==> src/rtl/spi_fl_cmd_seq.sv <==
// spi_fl_cmd_seq: turns single user requests (read / program / sector erase) into the
// sequence of SPI-flash sub-commands a byte-level flash controller understands.
//
//   read    : READ(0x03) -> response with the read word
//   program : WREN(0x06) -> PP(0x02) -> RDSR(0x05) until WIP clears -> response
//   erase   : WREN(0x06) -> SE(0x20) -> RDSR(0x05) until WIP clears -> response
//   op 11   : reserved, answered immediately with an error response
//
// Ports
//   clk, rst                 single clock, synchronous active-high reset
//   req_valid/op/addr/wdata  user request, accepted when req_valid & req_ready
//   req_ready                idle and the controller is ready
//   rsp_valid/rdata/err      one-cycle completion pulse; rdata is the read word or the
//                            last status byte zero-extended; err flags timeout/reserved op
//   fl_*  (outputs)          command fields and one-cycle issue strobe fl_validflag
//   fl_tready                controller ready (drops while a sub-command is running)
//   fl_dataout/validflag_out data returned by the controller
module spi_fl_cmd_seq #(
  parameter logic [15:0] POLL_MAX = 16'd65535,
  parameter int unsigned ADDR_W   = 24
) (
  input  logic              clk,
  input  logic              rst,
  input  logic              req_valid,
  input  logic [1:0]        req_op,
  input  logic [ADDR_W-1:0] req_addr,
  input  logic [31:0]       req_wdata,
  output logic              req_ready,
  output logic              rsp_valid,
  output logic [31:0]       rsp_rdata,
  output logic              rsp_err,
  output logic [7:0]        fl_command,
  output logic [ADDR_W-1:0] fl_address,
  output logic [31:0]       fl_datain,
  output logic [6:0]        fl_ndata_bits,
  output logic [3:0]        fl_dummy_cycles,
  output logic [9:0]        fl_frame_struct,
  output logic [2:0]        fl_commtype,
  output logic              fl_validflag,
  input  logic              fl_tready,
  input  logic [31:0]       fl_dataout,
  input  logic              fl_validflag_out
);

  localparam logic [1:0] OpRead  = 2'b00;
  localparam logic [1:0] OpProg  = 2'b01;
  localparam logic [1:0] OpErase = 2'b10;

  localparam logic [2:0] CtCmd       = 3'd0;
  localparam logic [2:0] CtCmdRd     = 3'd1;
  localparam logic [2:0] CtCmdAddrWr = 3'd2;
  localparam logic [2:0] CtCmdAddr   = 3'd3;
  localparam logic [2:0] CtCmdAddrRd = 3'd4;

  localparam logic [7:0] CmdWren  = 8'h06;
  localparam logic [7:0] CmdRead  = 8'h03;
  localparam logic [7:0] CmdProg  = 8'h02;
  localparam logic [7:0] CmdErase = 8'h20;
  localparam logic [7:0] CmdRdsr  = 8'h05;

  typedef enum logic [2:0] {
    StIdle, StWrenI, StWrenW, StOpI, StOpW, StPollI, StPollW, StResp
  } state_e;

  state_e state_q, state_d;

  // Latched request
  logic [1:0]        op_q, op_d;
  logic [ADDR_W-1:0] addr_q, addr_d;
  logic [31:0]       wdata_q, wdata_d;

  // Command field registers
  logic [7:0]        cmd_q, cmd_d;
  logic [ADDR_W-1:0] fl_addr_q, fl_addr_d;
  logic [31:0]       datain_q, datain_d;
  logic [6:0]        ndata_q, ndata_d;
  logic [2:0]        commtype_q, commtype_d;
  logic              validflag_q, validflag_d;

  // Sub-command tracking and captured data
  logic              seen_busy_q, seen_busy_d;
  logic [15:0]       poll_cnt_q, poll_cnt_d;
  logic [7:0]        status_q, status_d;
  logic [31:0]       read_q, read_d;

  // Response registers
  logic              rsp_valid_q, rsp_valid_d;
  logic              rsp_err_q, rsp_err_d;
  logic [31:0]       rsp_rdata_q, rsp_rdata_d;

  logic              accept;
  logic              in_wait;
  logic              sub_done;
  logic [7:0]        status_eff;
  logic [31:0]       read_eff;
  logic [1:0]        op_sel;
  logic [ADDR_W-1:0] addr_sel;
  logic [31:0]       wdata_sel;

  // Held low during reset so nothing is accepted before rst deasserts.
  assign req_ready = (state_q == StIdle) && fl_tready && !rst;
  assign accept    = req_valid && req_ready;

  assign in_wait  = (state_q == StWrenW) || (state_q == StOpW) || (state_q == StPollW);
  // A sub-command is finished only once the controller has visibly gone busy and come back.
  assign sub_done = in_wait && fl_tready && seen_busy_q;

  // Data arriving in the completion cycle itself must still be used.
  assign status_eff = fl_validflag_out ? fl_dataout[7:0] : status_q;
  assign read_eff   = fl_validflag_out ? fl_dataout : read_q;

  // In the acceptance cycle the request fields are not latched yet.
  assign op_sel    = (state_q == StIdle) ? req_op    : op_q;
  assign addr_sel  = (state_q == StIdle) ? req_addr  : addr_q;
  assign wdata_sel = (state_q == StIdle) ? req_wdata : wdata_q;

  // State register and all datapath registers
  always_ff @(posedge clk) begin
    if (rst) begin
      state_q     <= StIdle;
      op_q        <= 2'b00;
      addr_q      <= '0;
      wdata_q     <= 32'h0;
      cmd_q       <= 8'h0;
      fl_addr_q   <= '0;
      datain_q    <= 32'h0;
      ndata_q     <= 7'd0;
      commtype_q  <= 3'd0;
      validflag_q <= 1'b0;
      seen_busy_q <= 1'b0;
      poll_cnt_q  <= 16'd0;
      status_q    <= 8'h0;
      read_q      <= 32'h0;
      rsp_valid_q <= 1'b0;
      rsp_err_q   <= 1'b0;
      rsp_rdata_q <= 32'h0;
    end else begin
      state_q     <= state_d;
      op_q        <= op_d;
      addr_q      <= addr_d;
      wdata_q     <= wdata_d;
      cmd_q       <= cmd_d;
      fl_addr_q   <= fl_addr_d;
      datain_q    <= datain_d;
      ndata_q     <= ndata_d;
      commtype_q  <= commtype_d;
      validflag_q <= validflag_d;
      seen_busy_q <= seen_busy_d;
      poll_cnt_q  <= poll_cnt_d;
      status_q    <= status_d;
      read_q      <= read_d;
      rsp_valid_q <= rsp_valid_d;
      rsp_err_q   <= rsp_err_d;
      rsp_rdata_q <= rsp_rdata_d;
    end
  end

  // Next-state logic
  always_comb begin
    state_d = state_q;
    unique case (state_q)
      StIdle: begin
        if (accept) begin
          unique case (req_op)
            OpRead:          state_d = StOpI;
            OpProg, OpErase: state_d = StWrenI;
            default:         state_d = StResp;
          endcase
        end
      end
      StWrenI: state_d = StWrenW;
      StWrenW: if (sub_done) state_d = StOpI;
      StOpI:   state_d = StOpW;
      StOpW: begin
        if (sub_done) state_d = (op_q == OpRead) ? StResp : StPollI;
      end
      StPollI: state_d = StPollW;
      StPollW: begin
        if (sub_done) begin
          if (status_eff[0] && (poll_cnt_q < POLL_MAX)) state_d = StPollI;
          else                                          state_d = StResp;
        end
      end
      StResp:  state_d = StIdle;
      default: state_d = StIdle;
    endcase
  end

  // Next values of the registered outputs and datapath
  always_comb begin
    op_d        = op_q;
    addr_d      = addr_q;
    wdata_d     = wdata_q;
    cmd_d       = cmd_q;
    fl_addr_d   = fl_addr_q;
    datain_d    = datain_q;
    ndata_d     = ndata_q;
    commtype_d  = commtype_q;
    seen_busy_d = seen_busy_q;
    poll_cnt_d  = poll_cnt_q;
    status_d    = status_q;
    read_d      = read_q;
    rsp_err_d   = rsp_err_q;
    rsp_rdata_d = rsp_rdata_q;

    if (accept) begin
      op_d    = req_op;
      addr_d  = req_addr;
      wdata_d = req_wdata;
    end

    // Fields are loaded on entry to an issue state and held until the next issue.
    unique case (state_d)
      StWrenI: begin
        cmd_d      = CmdWren;
        commtype_d = CtCmd;
        ndata_d    = 7'd0;
        fl_addr_d  = '0;
        datain_d   = 32'h0;
      end
      StOpI: begin
        fl_addr_d = addr_sel;
        datain_d  = 32'h0;
        unique case (op_sel)
          OpRead: begin
            cmd_d      = CmdRead;
            commtype_d = CtCmdAddrRd;
            ndata_d    = 7'd32;
          end
          OpProg: begin
            cmd_d      = CmdProg;
            commtype_d = CtCmdAddrWr;
            ndata_d    = 7'd32;
            datain_d   = wdata_sel;
          end
          default: begin
            cmd_d      = CmdErase;
            commtype_d = CtCmdAddr;
            ndata_d    = 7'd0;
          end
        endcase
      end
      StPollI: begin
        cmd_d      = CmdRdsr;
        commtype_d = CtCmdRd;
        ndata_d    = 7'd8;
        fl_addr_d  = '0;
        datain_d   = 32'h0;
      end
      default: ;
    endcase

    validflag_d = (state_d == StWrenI) || (state_d == StOpI) || (state_d == StPollI);

    if (validflag_d)                seen_busy_d = 1'b0;
    else if (in_wait && !fl_tready) seen_busy_d = 1'b1;

    // Returned data is only meaningful while waiting on the matching sub-command.
    if ((state_q == StOpW) && (op_q == OpRead) && fl_validflag_out) read_d   = fl_dataout;
    if ((state_q == StPollW) && fl_validflag_out)                   status_d = fl_dataout[7:0];

    // Counter never exceeds POLL_MAX, so it cannot wrap.
    if (accept) begin
      poll_cnt_d = 16'd0;
    end else if ((state_q == StPollW) && sub_done && status_eff[0] &&
                 (poll_cnt_q < POLL_MAX)) begin
      poll_cnt_d = poll_cnt_q + 16'd1;
    end

    rsp_valid_d = (state_d == StResp);
    if (state_d == StResp) begin
      unique case (state_q)
        StIdle: begin  // reserved op
          rsp_err_d   = 1'b1;
          rsp_rdata_d = 32'h0;
        end
        StOpW: begin
          rsp_err_d   = 1'b0;
          rsp_rdata_d = read_eff;
        end
        default: begin  // poll finished: WIP still set means the poll budget ran out
          rsp_err_d   = status_eff[0];
          rsp_rdata_d = {24'h0, status_eff};
        end
      endcase
    end
  end

  assign rsp_valid       = rsp_valid_q;
  assign rsp_err         = rsp_err_q;
  assign rsp_rdata       = rsp_rdata_q;
  assign fl_command      = cmd_q;
  assign fl_address      = fl_addr_q;
  assign fl_datain       = datain_q;
  assign fl_ndata_bits   = ndata_q;
  assign fl_commtype     = commtype_q;
  assign fl_validflag    = validflag_q;
  assign fl_dummy_cycles = 4'd0;
  assign fl_frame_struct = 10'd0;

endmodule

==> config.mk <==
export PLATFORM = ihp-sg13g2
export DESIGN_NAME = spi_fl_cmd_seq
export DESIGN_NICKNAME = d
export VERILOG_FILES = /design/src/rtl/spi_fl_cmd_seq.sv
export SDC_FILE = /design/constraint.sdc
export NUM_CORES = 1
export LEC_CHECK = 0
export BUFFER_PORTS_ARGS = -buffer_cell sg13g2_buf_2
export CORE_MARGIN = 22
export CORE_UTILIZATION = 52
export DETAILED_ROUTE_END_ITERATION = 12
export PLACE_DENSITY = 0.77
export SKIP_LAST_GASP = 1
export SYNTH_ARGS = -nofsm -noshare
export SYNTH_HDL_FRONTEND = slang
export SYNTH_SLANG_ARGS = --single-unit
==> constraint.sdc <==
create_clock -name clk -period 4.1 [get_ports clk]
set_input_delay 0.615 -clock clk [delete_from_list [all_inputs] [get_ports clk]]
set_output_delay 0.615 -clock clk [all_outputs]
set_load 0.1 [all_outputs]
==> results of run 1 <==
==> final timing paths <==
| check | from | endpoint | slack [ns] | cells past startpoint |
|---|---|---|---|---|
| worst max register to register | state_q[2] | fl_datain[24] | 1.71 | 10 |
| worst max-delay path | rst | fl_datain[24] | 1.70 | 10 |
| worst min register to register | fl_datain[8] | fl_datain[8] | 0.29 | 2 |
| worst min-delay path | fl_datain[8] | fl_datain[8] | 0.29 | 2 |
==> layout make-up <==
type	instances	area, um^2	area share (%)
inverter	31	169	0.703
sequential	218	10700	44.5
tie	241	1750	7.29
timing repair buffer	309	2600	10.8
clock buffer	34	1430	5.97
multi-input combinational	779	7370	30.7
==> per-layer routing <==
layer | track usage [%] | share of wire (%) | vias up
Metal5 | 0 | 0 | -
Metal4 | 0.0708 | 3.0 | 0
Metal3 | 13.8 | 42 | 178
Metal2 | 23.5 | 55 | 3866
Metal1 | - | - | 4704
==> registers in the layout, summed over array words and instances, names as in the netlist, 2 cells and up <==
signal and count:
rsp_rdata 32, poll_cnt_q 16, fl_address 24, fl_command 4, fl_ndata_bits 2, fl_commtype 3, addr_q 24, fl_datain 32
op_q 2, status_q 8, state_q 3, read_q 32, wdata_q 32
==> through the flow <==
stage / cell area (um^2) / cells / total power (W) / utilization, %
global placement: 22600 / 1578 / 0.00331 / 61.9
detailed placement: 22600 / 1578 / 0.00331 / 61.9
finish: 24000 / 1612 / 0.00500 / 65.8
CTS: 24000 / 1612 / 0.00502 / 65.8
global route: 24000 / 1612 / 0.00513 / 65.8
floorplan: 21200 / 1387 / 0.00323 / -
==> power by group through the flow <==
stage / clock (W) / combinational [W] / sequential (W)
final: 0.00170 / 0.000342 / 0.00295
after global routing: 0.00180 / 0.000374 / 0.00295
after CTS: 0.00173 / 0.000337 / 0.00295
after detailed placement: 0 / 0.000336 / 0.00298
after global placement: 0 / 0.000332 / 0.00298
after floorplan: 0 / 0.000236 / 0.00299
==> kinds of logic (layout without fill, tap and decap cells) <==
| group | count (synthesis) | in the layout | share of synthesized area [%] |
|---|---|---|---|
| buffers and inverters | 149 | 374 | 7.02 |
| XOR/XNOR | 17 | 17 | 1.27 |
| other | 2 | 241 | 0.0747 |
| multiplexers | 46 | 46 | 4.30 |
| AO/OA/AOI/OAI | 266 | 266 | 12.5 |
| AND/OR/NAND/NOR | 450 | 450 | 19.9 |
| flip-flops | 218 | 218 | 55.0 |
==> critical path, delay by kind of cell <==
family                 cells  cell delay, ns
and+or+nand+nor            3            0.68
buffers and inverters      5            0.76
AOI/OAI and AO/OA          2            0.51
==> cell usage in the layout, fill, tap and decap left out, types with 3 or more instances in the layout <==
cell type / n
dfrbpq_1: 218
buf_8: 5
or2_1: 4
nand4_1: 7
nand3_1: 79
nor2b_1: 34
a21oi_1: 103
buf_2: 195
tiehi: 218
and2_1: 29
o21ai_1: 159
nor4_2: 3
nand3b_1: 25
xor2_1: 11
buf_16: 29
buf_1: 114
inv_1: 31
xnor2_1: 6
and3_1: 4
mux2_1: 46
nand2_1: 216
nor3_2: 3
nand2b_1: 9
and4_1: 6
tielo: 23
nor2_1: 27
a221oi_1: 3
==> summary.md, run 1 <==
| Metric | Value |
|---|---|
| Post-CTS Setup Bufs | 0 |
| Worst setup EP type | flop |
| Clock transition at the registers of the reported paths | about 0.030 ns |
| Routed WL per cell | ~24 um |
| Vias | slightly below 9000 |
| Slowest cell on crit path | a221oi_1 |
| Routed length on Metal2 | roughly 22000 um |
| Worst Path Arrival | 2.56 ns |
| Syn_area_per_cell | between 15 and 20 um^2 |
| Comb pwr share | under 10% |
| Clk sinks | between 200 and 250 |
| First-pass GRT wire length | approximately 60000 um |
| Maximum vdd drop | 4.02 mV |
| Crit Path Max Fanout | 8 |
| Tot GR Track Use | a little under a tenth |
| Yosys top cell area share | between 50% and 60% |
| Synth Cell Area | 19400 um^2 |
| Critical path class | input pin to flop |
| Hpwl dp | between 30000 and 40000 um |
| Post-route worst setup slack | 1.70 ns |
| Pre-Repair DR Iteration Count | 5 |
| Layout cell share with drive strength beyond 1 | 14.8% |
| DIE AREA | about 56000 um^2 |
| Cells after synthesis | between 1000 and 1500 |
| RSZ-0062 raised after global routing | no |
| Initial antenna violation count | 0 |
| Main flop type after synthesis | dfrbpq_1 |
| F_max | 416 MHz |
| Initial Util | 53.3% |
| Final setup fails | 0 |
| Fin Setup TNS | 0 ns |
| Post-synthesis sequential area ratio | 55.0% |
| Most used cell, CP | buf_1 |
| GP Congestion | roughly 0.55 |
| Critical Path RT | 4.26 ns |
| Clk_skew | between 0.01 and 0.015 ns |
| Die Span Y | between 200 and 250 um |
| Worst skew pair latency | 0.30 ns |
| Clock root buffer | buf_8 |
| Hold Crit Class | flop to flop |
| Leak pwr | roughly 910 nW |
| Well Taps | 0 |
| Area delta synth->final | 23.5% |
| Clock network fraction of design power | between 30% and 40% |
| Max incr delay on CP | between 0.3 and 0.4 ns |
| Post-CTS resize count | 0 |
| TritonCTS clock tree | built |
| Register share of total power | about three fifths |
| Pwr Density | roughly 210 nW/um^2 |
| I/O Buffers | 195 |
| Post-synth top cells | dfrbpq_1 (218), nand2_1 (216), o21ai_1 (159) |
| Switching Share | between 10% and 20% |
| Wire length on Metal4 | between 1000 and 1500 um |
| Pre-CTS setup slack | around 1.4 ns |
| Nets | 1708 |
| Fin crit share | 58.6% |
| Total CTS buffers | 33 |
| Critical Path Start Type | input pin |
| Hold_buf cts | 0 |
| GRT overflow | 0 |
| Yosys cell types | 32 |
| First DRT Iteration DRCs | between 400 and 500 |
| WL Metal3 | between 15000 and 20000 um |
| Ant diodes | 0 |
| Post-layout min period | between 2 and 2.5 ns |
| H-tree depth | 2 |
| Rows | 50 |
| Maxcap violations | 0 |
| Max-fanout violation count | 0 |
| Synth warn | 1 |
| I/O pin count | around 220 |
| Vias in the first global route | just over 9000 |
| Synth top area cells | dfrbpq_1 (55%), nand2_1 (8.1%), o21ai_1 (7.4%), a21oi_1 (4.8%), mux2_1 (4.3%) |
| Slew Limit Headroom | 80.3% |
| Most numerous cell in the Yosys netlist | dfrbpq_1 |
| Die Wd | between 200 and 250 um |
| Synth Register Bits | 218 |
| Internal power | roughly 0.0042 W |
| Post-route ant nets | 0 |
| # DRC | 0 |
| Status | completed |
| Fin. max-slew vios | 0 |
| FILL cells | ~1800 |
| Core area | ~36000 um^2 |
| Cell accounting for the most synthesized area | dfrbpq_1 |
| Sw Pwr | ~0.00084 W |
| Largest net degree at the start of global routing | 9 |
| Vias per cell | about 5.4 |
| Slew @ Worst Pin | 0.493 ns |
| Final hold vios | 0 |
| Critical path cell sequence | buf_2 > buf_1 > nor2b_1 > nand4_1 > a221oi_1 > nand3_1 > buf_1 > buf_1 > buf_1 > o21ai_1 |
| Hold Slack | 0.287 ns |
| Worst-case clock buffer depth | 3 |
| Routed wire length | 39400 um |
Note: power is estimated with default switching activity, not from simulation.
==> run 2: changes to the inputs <==
- CORE_UTILIZATION: 52 -> 51
- PLACE_DENSITY: 0.77 -> 0.79
- clock period: 4.1 -> 2 ns (I/O delays scaled with it)
==> run 2 against run 1 <==
Effect of this change:
- clock power rose by 110%
- register-to-register slack got worse by 1.5 ns
- combinational power rose by 110%
- critical path depth rose by 1
- hold slack got worse by 0.11 ns
- count of clock-buffer cells in the layout did not move
- sequential cell count did not move
- global-route usage fell by 0.13 points
- clock skew fell by 0.0053 ns
- utilization fell by 1.4 points
- worst setup slack got worse by 1.5 ns
==> summary.md, run 2 (synthesized netlist as in run 1, its figures left out) <==
| Metric | Value |
|---|---|
| WHS Path Cells | 3 (was 2) |
| Tot GR Track Use | 8.95% (was 9.08%) |
| Maximum vdd drop | 15.7 mV (was 4.02 mV) |
| Routed WL per cell | 24.6 um (was 24.5 um) |
| Cell count along the critical path | 11 (was 10) |
| # DRC | 0 (unchanged) |
| RSZ-0062 raised after global routing | no (unchanged) |
| CP delay by family, top | buffers and inverters (unchanged) |
| Pre-Repair DR Iteration Count | 4 (was 5) |
| Core area | 37600 um^2 (was 36500 um^2) |
| Clock transition at the registers of the reported paths | 0.03 ns (about the same) |
| Final hold vios | 0 (unchanged) |
| Hpwl dp | 32200 um (was 32000 um) |
| Initial antenna violation count | 0 (unchanged) |
| Worst setup EP type | flop (unchanged) |
| TritonCTS clock tree | built (unchanged) |
| Crit Path Max Fanout | 8 (unchanged) |
| Routed length on Metal2 | 22500 um (was 21600 um) |
| Total CTS buffers | 33 (unchanged) |
| Slew Limit Headroom | 84.7% (was 80.3%) |
| Worst Path Arrival | 2.00 ns (was 2.56 ns) |
| Max incr delay on CP | 0.24 ns (was 0.38 ns) |
| Wire length on Metal4 | 1340 um (was 1180 um) |
| Area delta synth->final | 24.5% (was 23.5%) |
| Max-fanout violation count | 0 (unchanged) |
| Fin Setup TNS | 0 ns (unchanged) |
| Layout cell share with drive strength beyond 1 | 15.2% (was 14.8%) |
| Vias in the first global route | 8834 (was 9057) |
| Fin crit share | 91.8% |
| Rows | 51 (was 50) |
| Leak pwr | 965 nW (was 911 nW) |
| Hold Crit Class | input pin to flop (was flop to flop) |
| Pwr Density | 424 nW/um^2 (was 208 nW/um^2) |
| Initial Util | 51.7% (was 53.3%) |
| Well Taps | 0 (unchanged) |
| Largest net degree at the start of global routing | 9 (unchanged) |
| Worst-case clock buffer depth | 3 (unchanged) |
| I/O pin count | 219 (unchanged) |
| Vias | 8771 (was 8748) |
| Most used cell, CP | buf_1 (unchanged) |
| Vias per cell | 5.37 (was 5.43) |
| Slowest cell on crit path | dfrbpq_1 (was a221oi_1) |
| Placed Cells | 1599 (was 1578) |
| Hold Slack | 0.174 ns (was 0.287 ns) |
| H-tree depth | 2 (unchanged) |
| F_max | 545 MHz |
| Clk sinks | 218 (unchanged) |
| Post-layout min period | between 1.5 and 2 ns |
| Die Wd | 239 um (was 237 um) |
| Commonest non-fill, non-tap cells in the layout | dfrbpq_1 (218), tiehi (218), nand2_1 (216) (unchanged) |
| Post-route ant nets | 0 (unchanged) |
| Worst skew pair latency | 0.30 ns (about the same) |
| Critical Path RT | 2.17 ns (was 4.26 ns) |
| Fin. max-slew vios | 0 (unchanged) |
| Nets | 1730 (was 1708) |
| Status | completed (unchanged) |
| Post-route insts no fill | 1634 (was 1612) |
| Reg2Reg Depth | 11 (was 10) |
| Maxcap violations | 0 (unchanged) |
| WP buf/inv | 7 (was 5) |
| Clock root buffer | buf_8 (unchanged) |
| Ant diodes | 0 (unchanged) |
| Final setup fails | 0 (unchanged) |
| Critical path class | flop to flop (was input pin to flop) |
| Routed wire length | 40100 um (was 39400 um) |
| Die Span Y | 239 um (was 237 um) |
| First DRT Iteration DRCs | 453 (was 477) |
| First-pass GRT wire length | 60800 um (was 60300 um) |
| WL Metal3 | 16200 um (was 16600 um) |
| GP Congestion | 0.558 (was 0.546) |
| Slew @ Worst Pin | 0.384 ns (was 0.493 ns) |
| Clk_skew | 0.00676 ns (was 0.0121 ns) |
| Fin util | 64.4% (was 65.8%) |
| GRT overflow | 0 (unchanged) |
| DIE AREA | 57200 um^2 (was 56300 um^2) |
| Critical path cell sequence | buf_2 > nand2b_1 > nor3_2 > buf_1 > buf_1 > buf_1 > buf_1 > buf_1 > buf_1 > nand2_1 > o21ai_1 (was buf_2 > buf_1 > nor2b_1 > nand4_1 > a221oi_1 > nand3_1 > buf_1 > buf_1 > buf_1 > o21ai_1) |
| Critical Path Start Type | flop (was input pin) |
| I/O Buffers | 195 (unchanged) |
[run 2: cell count changes in the layout (fill, tap and decap cells not counted)]
cell and delta:
buf_1 +12, buf_2 +7, buf_4 +3
[run 2: repair_timing]
item | CTS | global route
hold buffers | 0 | 0
endpoints found under the setup margin | 0 | 33
setup buffers | 0 | 1
gates resized for setup | 0 | 1
[run 2: power by group]
part | total (W) | internal [W] | switching [W]
combinational | 0.000710 | 0.000233 | 0.000477
sequential | 0.00605 | 0.00602 | 0.0000321
clock | 0.00351 | 0.00228 | 0.00123
[run 2: final timing paths]
kind | end | slack [ns] | startpoint
max | addr_q[8] | 0.16 | state_q[2]
min | wdata_q[3] | 0.17 | req_wdata[3]
max reg2reg | addr_q[8] | 0.16 | state_q[2]
min reg2reg | fl_datain[22] | 0.28 | fl_datain[22]
[run 2: per-stage QoR]
stage / total power (W) / setup WS, ns / area [um^2]
6_report: 0.0103 / 0.165 / 24200
3_3_place_gp: 0.00678 / 0.161 / 22700
4_1_cts: 0.0103 / 0.0582 / 24200
3_5_place_dp: 0.00680 / 0.0515 / 22700
5_1_grt: 0.0105 / 0.0252 / 24200
2_1_floorplan: 0.00662 / 0.421 / 21200
[run 2: worst min-delay path: stages]
cell and delay (ns):
buf_2 0.06, nand2_1 0.03, o21ai_1 0.04
[run 2: layout make-up]
cell class                 count  area (um^2)
timing repair buffer         331         2790
clock buffer                  34         1430
tie                          241         1750
inverter                      31          169
fill                        1902        13400
multi-input combinational    779         7370
sequential                   218        10700
[run 2: routing by layer]
metal	vias to the layer above	track usage, %	share of wire [%]
Metal5	-	0	0.0025
Metal3	205	13.1	40
Metal2	3825	23.7	56
Metal1	4739	-	-
Metal4	2	0.175	3.3
==> run 3: changes to the inputs <==
- ABC_AREA: default -> 1
- CORE_UTILIZATION: 51 -> 50
- PLACE_DENSITY: 0.79 -> 0.78
==> run 3 against run 2 <==
Effect of this change:
- combinational power shrank 1%
- die area is 1.0% lower
- sequential cell count stayed put
- global-route usage decreased by 0.42 points
- sequential power about the same
- critical endpoint is now fl_datain[16]
==> summary.md, run 3 <==
| Metric | Value |
|---|---|
| Most numerous cell in the Yosys netlist | dfrbpq_1 (unchanged) |
| Syn_area_per_cell | 15.5 um^2 (was 16.9 um^2) |
| Fin Setup TNS | 0 ns (unchanged) |
| I/O Buffers | 195 (unchanged) |
| Status | completed (unchanged) |
| Post-CTS resize count | 0 (unchanged) |
| Hold Crit Class | input pin to flop (unchanged) |
| Final hold vios | 0 (unchanged) |
| Pwr Density | 432 nW/um^2 (was 424 nW/um^2) |
| Pre-Repair DR Iteration Count | 4 (unchanged) |
| Critical Path Start Type | flop (unchanged) |
| Vias | 8603 (was 8771) |
| Maxcap violations | 0 (unchanged) |
| Clock transition at the registers of the reported paths | 0.03 ns (about the same) |
| First DRT Iteration DRCs | 363 (was 453) |
| Fin crit share | 90.5% (was 91.8%) |
| Crit Path Max Fanout | 8 (unchanged) |
| Core area | 37300 um^2 (was 37600 um^2) |
| Pre-CTS setup slack | 0.123 ns (was 0.0515 ns) |
| Leak pwr | 969 nW (was 965 nW) |
| Worst skew pair latency | 0.30 ns (about the same) |
| H-tree depth | 2 (unchanged) |
| Commonest non-fill, non-tap cells in the layout | dfrbpq_1 (218), tiehi (218), nand2_1 (208) (was dfrbpq_1 (218), tiehi (218), nand2_1 (216)) |
| GP Congestion | 0.569 (was 0.558) |
| Synth warn | 1 (unchanged) |
| Synth top area cells | dfrbpq_1 (57%), o21ai_1 (9.7%), nand2_1 (8.0%), a21oi_1 (5.6%), inv_1 (4.3%) (was dfrbpq_1 (55%), nand2_1 (8.1%), o21ai_1 (7.4%), a21oi_1 (4.8%), mux2_1 (4.3%)) |
| Max-fanout violation count | 0 (unchanged) |
| # DRC | 0 (unchanged) |
| Yosys cell types | 29 (was 32) |
| Clk_skew | 0.00600 ns (was 0.00676 ns) |
| Cell accounting for the most synthesized area | dfrbpq_1 (unchanged) |
| Well Taps | 0 (unchanged) |
| Critical path class | flop to flop (unchanged) |
| Total CTS buffers | 33 (unchanged) |
| DIE AREA | 56600 um^2 (was 57200 um^2) |
| F_max | 553 MHz (was 545 MHz) |
| Hpwl dp | 30100 um (was 32200 um) |
| Reg2Reg Depth | 11 (unchanged) |
| Synth Cell Area | 18800 um^2 (was 19400 um^2) |
| Die Wd | 238 um (was 239 um) |
| Slew @ Worst Pin | 0.238 ns (was 0.384 ns) |
| Yosys top cell area share | 56.8% (was 55.0%) |
| Initial antenna violation count | 0 (unchanged) |
| Critical path launch point | state_q[0] (was state_q[2]) |
| Area delta synth->final | 26.1% (was 24.5%) |
| Tot GR Track Use | 8.53% (was 8.95%) |
| R2R Setup Slk | 0.19 ns (was 0.16 ns) |
| Cells after synthesis | 1214 (was 1148) |
| Reg-to-reg startpoint | state_q[0] (was state_q[2]) |
| Layout cell share with drive strength beyond 1 | 16.0% (was 15.2%) |
| Clock root buffer | buf_8 (unchanged) |
| Fin. max-slew vios | 0 (unchanged) |
| FILL cells | 1956 (was 1902) |
| First-pass GRT wire length | 58000 um (was 60800 um) |
| WHS Path Cells | 3 (unchanged) |
| RSZ-0062 raised after global routing | no (unchanged) |
| Post-layout min period | 1.81 ns (was 1.84 ns) |
| TritonCTS clock tree | built (unchanged) |
| Initial Util | 50.4% (was 51.7%) |
| Reg-to-Reg End | fl_datain[16] (was addr_q[8]) |
| Routed wire length | 37100 um (was 40100 um) |
| Main flop type after synthesis | dfrbpq_1 (unchanged) |
| Worst Path Arrival | 1.99 ns (was 2.00 ns) |
| Ant diodes | 0 (unchanged) |
| Vias in the first global route | 8953 (was 8834) |
| Post-synth top cells | dfrbpq_1 (218), nand2_1 (208), o21ai_1 (202) (was dfrbpq_1 (218), nand2_1 (216), o21ai_1 (159)) |
| Slew Limit Headroom | 90.5% (was 84.7%) |
| Largest net degree at the start of global routing | 9 (unchanged) |
| Post-route ant nets | 0 (unchanged) |
| CP Capture Point | fl_datain[16] (was addr_q[8]) |
| Critical Path RT | 2.18 ns (was 2.17 ns) |
| Post-route worst setup slack | 0.191 ns (was 0.165 ns) |
| Final setup fails | 0 (unchanged) |
| Routed WL per cell | 21.8 um (was 24.6 um) |
| I/O pin count | 219 (unchanged) |
| Synth Register Bits | 218 (unchanged) |
| Worst-case clock buffer depth | 3 (unchanged) |
| Maximum vdd drop | 6.28 mV (was 15.7 mV) |
| Nets | 1795 (was 1730) |
| Die Span Y | 238 um (was 239 um) |
| Vias per cell | 5.06 (was 5.37) |
| Hold_buf cts | 0 (unchanged) |
| Worst setup EP type | flop (unchanged) |
| Post-synthesis sequential area ratio | 56.8% (was 55.0%) |
| Rows | 51 (unchanged) |
| GRT overflow | 0 (unchanged) |
| Clk sinks | 218 (unchanged) |
## run 3: worst min-delay path by stage
stage                        startpoint           end
after floorplan             seen_busy_q   seen_busy_q
after global placement      seen_busy_q   seen_busy_q
after detailed placement   fl_datain[6]  fl_datain[6]
after CTS                 req_wdata[20]   wdata_q[20]
after global routing       req_addr[10]    addr_q[10]
final                      req_wdata[2]    wdata_q[2]
## run 3: layout make-up
type / count / area, um^2 / area share, %
timing repair buffer: 311 / 2680 / 11.3
inverter: 155 / 873 / 3.68
tie: 241 / 1750 / 7.38
sequential: 218 / 10700 / 45.0
multi-input combinational: 740 / 6290 / 26.5
clock buffer: 34 / 1430 / 6.05
## run 3: per-stage QoR
stage	hold WS [ns]	cell area (um^2)	total power [W]	utilization, %	cells
floorplan	0.265	20500	0.00661	-	1453
global placement	0.277	22300	0.00678	59.7	1663
detailed placement	0.282	22300	0.00679	59.7	1663
CTS	0.149	23700	0.0103	63.5	1697
global route	0.146	23700	0.0105	63.6	1699
finish	0.178	23700	0.0102	63.6	1699
## run 3: kinds of logic (layout without fill, tap and decap cells)
logic type	after synthesis	after routing	synth area share, %
AOI/OAI and AO/OA	330	330	16.1
xor gates and xnor gates	2	2	0.154
buffers and inverters	254	500	9.69
DFF	218	218	56.8
other	2	241	0.0772
and+or+nand+nor	408	408	17.2
## run 3: power by group
part	switching, W	internal, W	total (W)
logic	0.000513	0.000191	0.000703
registers	0.0000199	0.00603	0.00605
clock network	0.00121	0.00228	0.00348
## run 3: worst max-delay path, stage by stage, from the launching register on
cell and delay, ns:
dfrbpq_1 0.21, nor2_2 0.12, nand2_2 0.13, nor3_2 0.19, nor2b_1 0.12, nor2_1 0.16
nand3_1 0.17, nor2b_2 0.09, buf_4 0.14, buf_1 0.18, nand3_1 0.13, nand2_1 0.05
## run 3: repair_timing
action | 4_1_cts | 5_1_grt
endpoints found under the setup margin | 0 | 3
endpoints found under the hold margin | 0 | 0
setup buffers | 0 | 2
## run 3: layer usage
layer	up-vias	wire length [um]	GRT usage, %
Metal1	4791	-	-
Metal2	3733	19400	20.5
Metal3	79	17100	14.2
Metal4	0	626	0.0995
Metal5	-	0	0
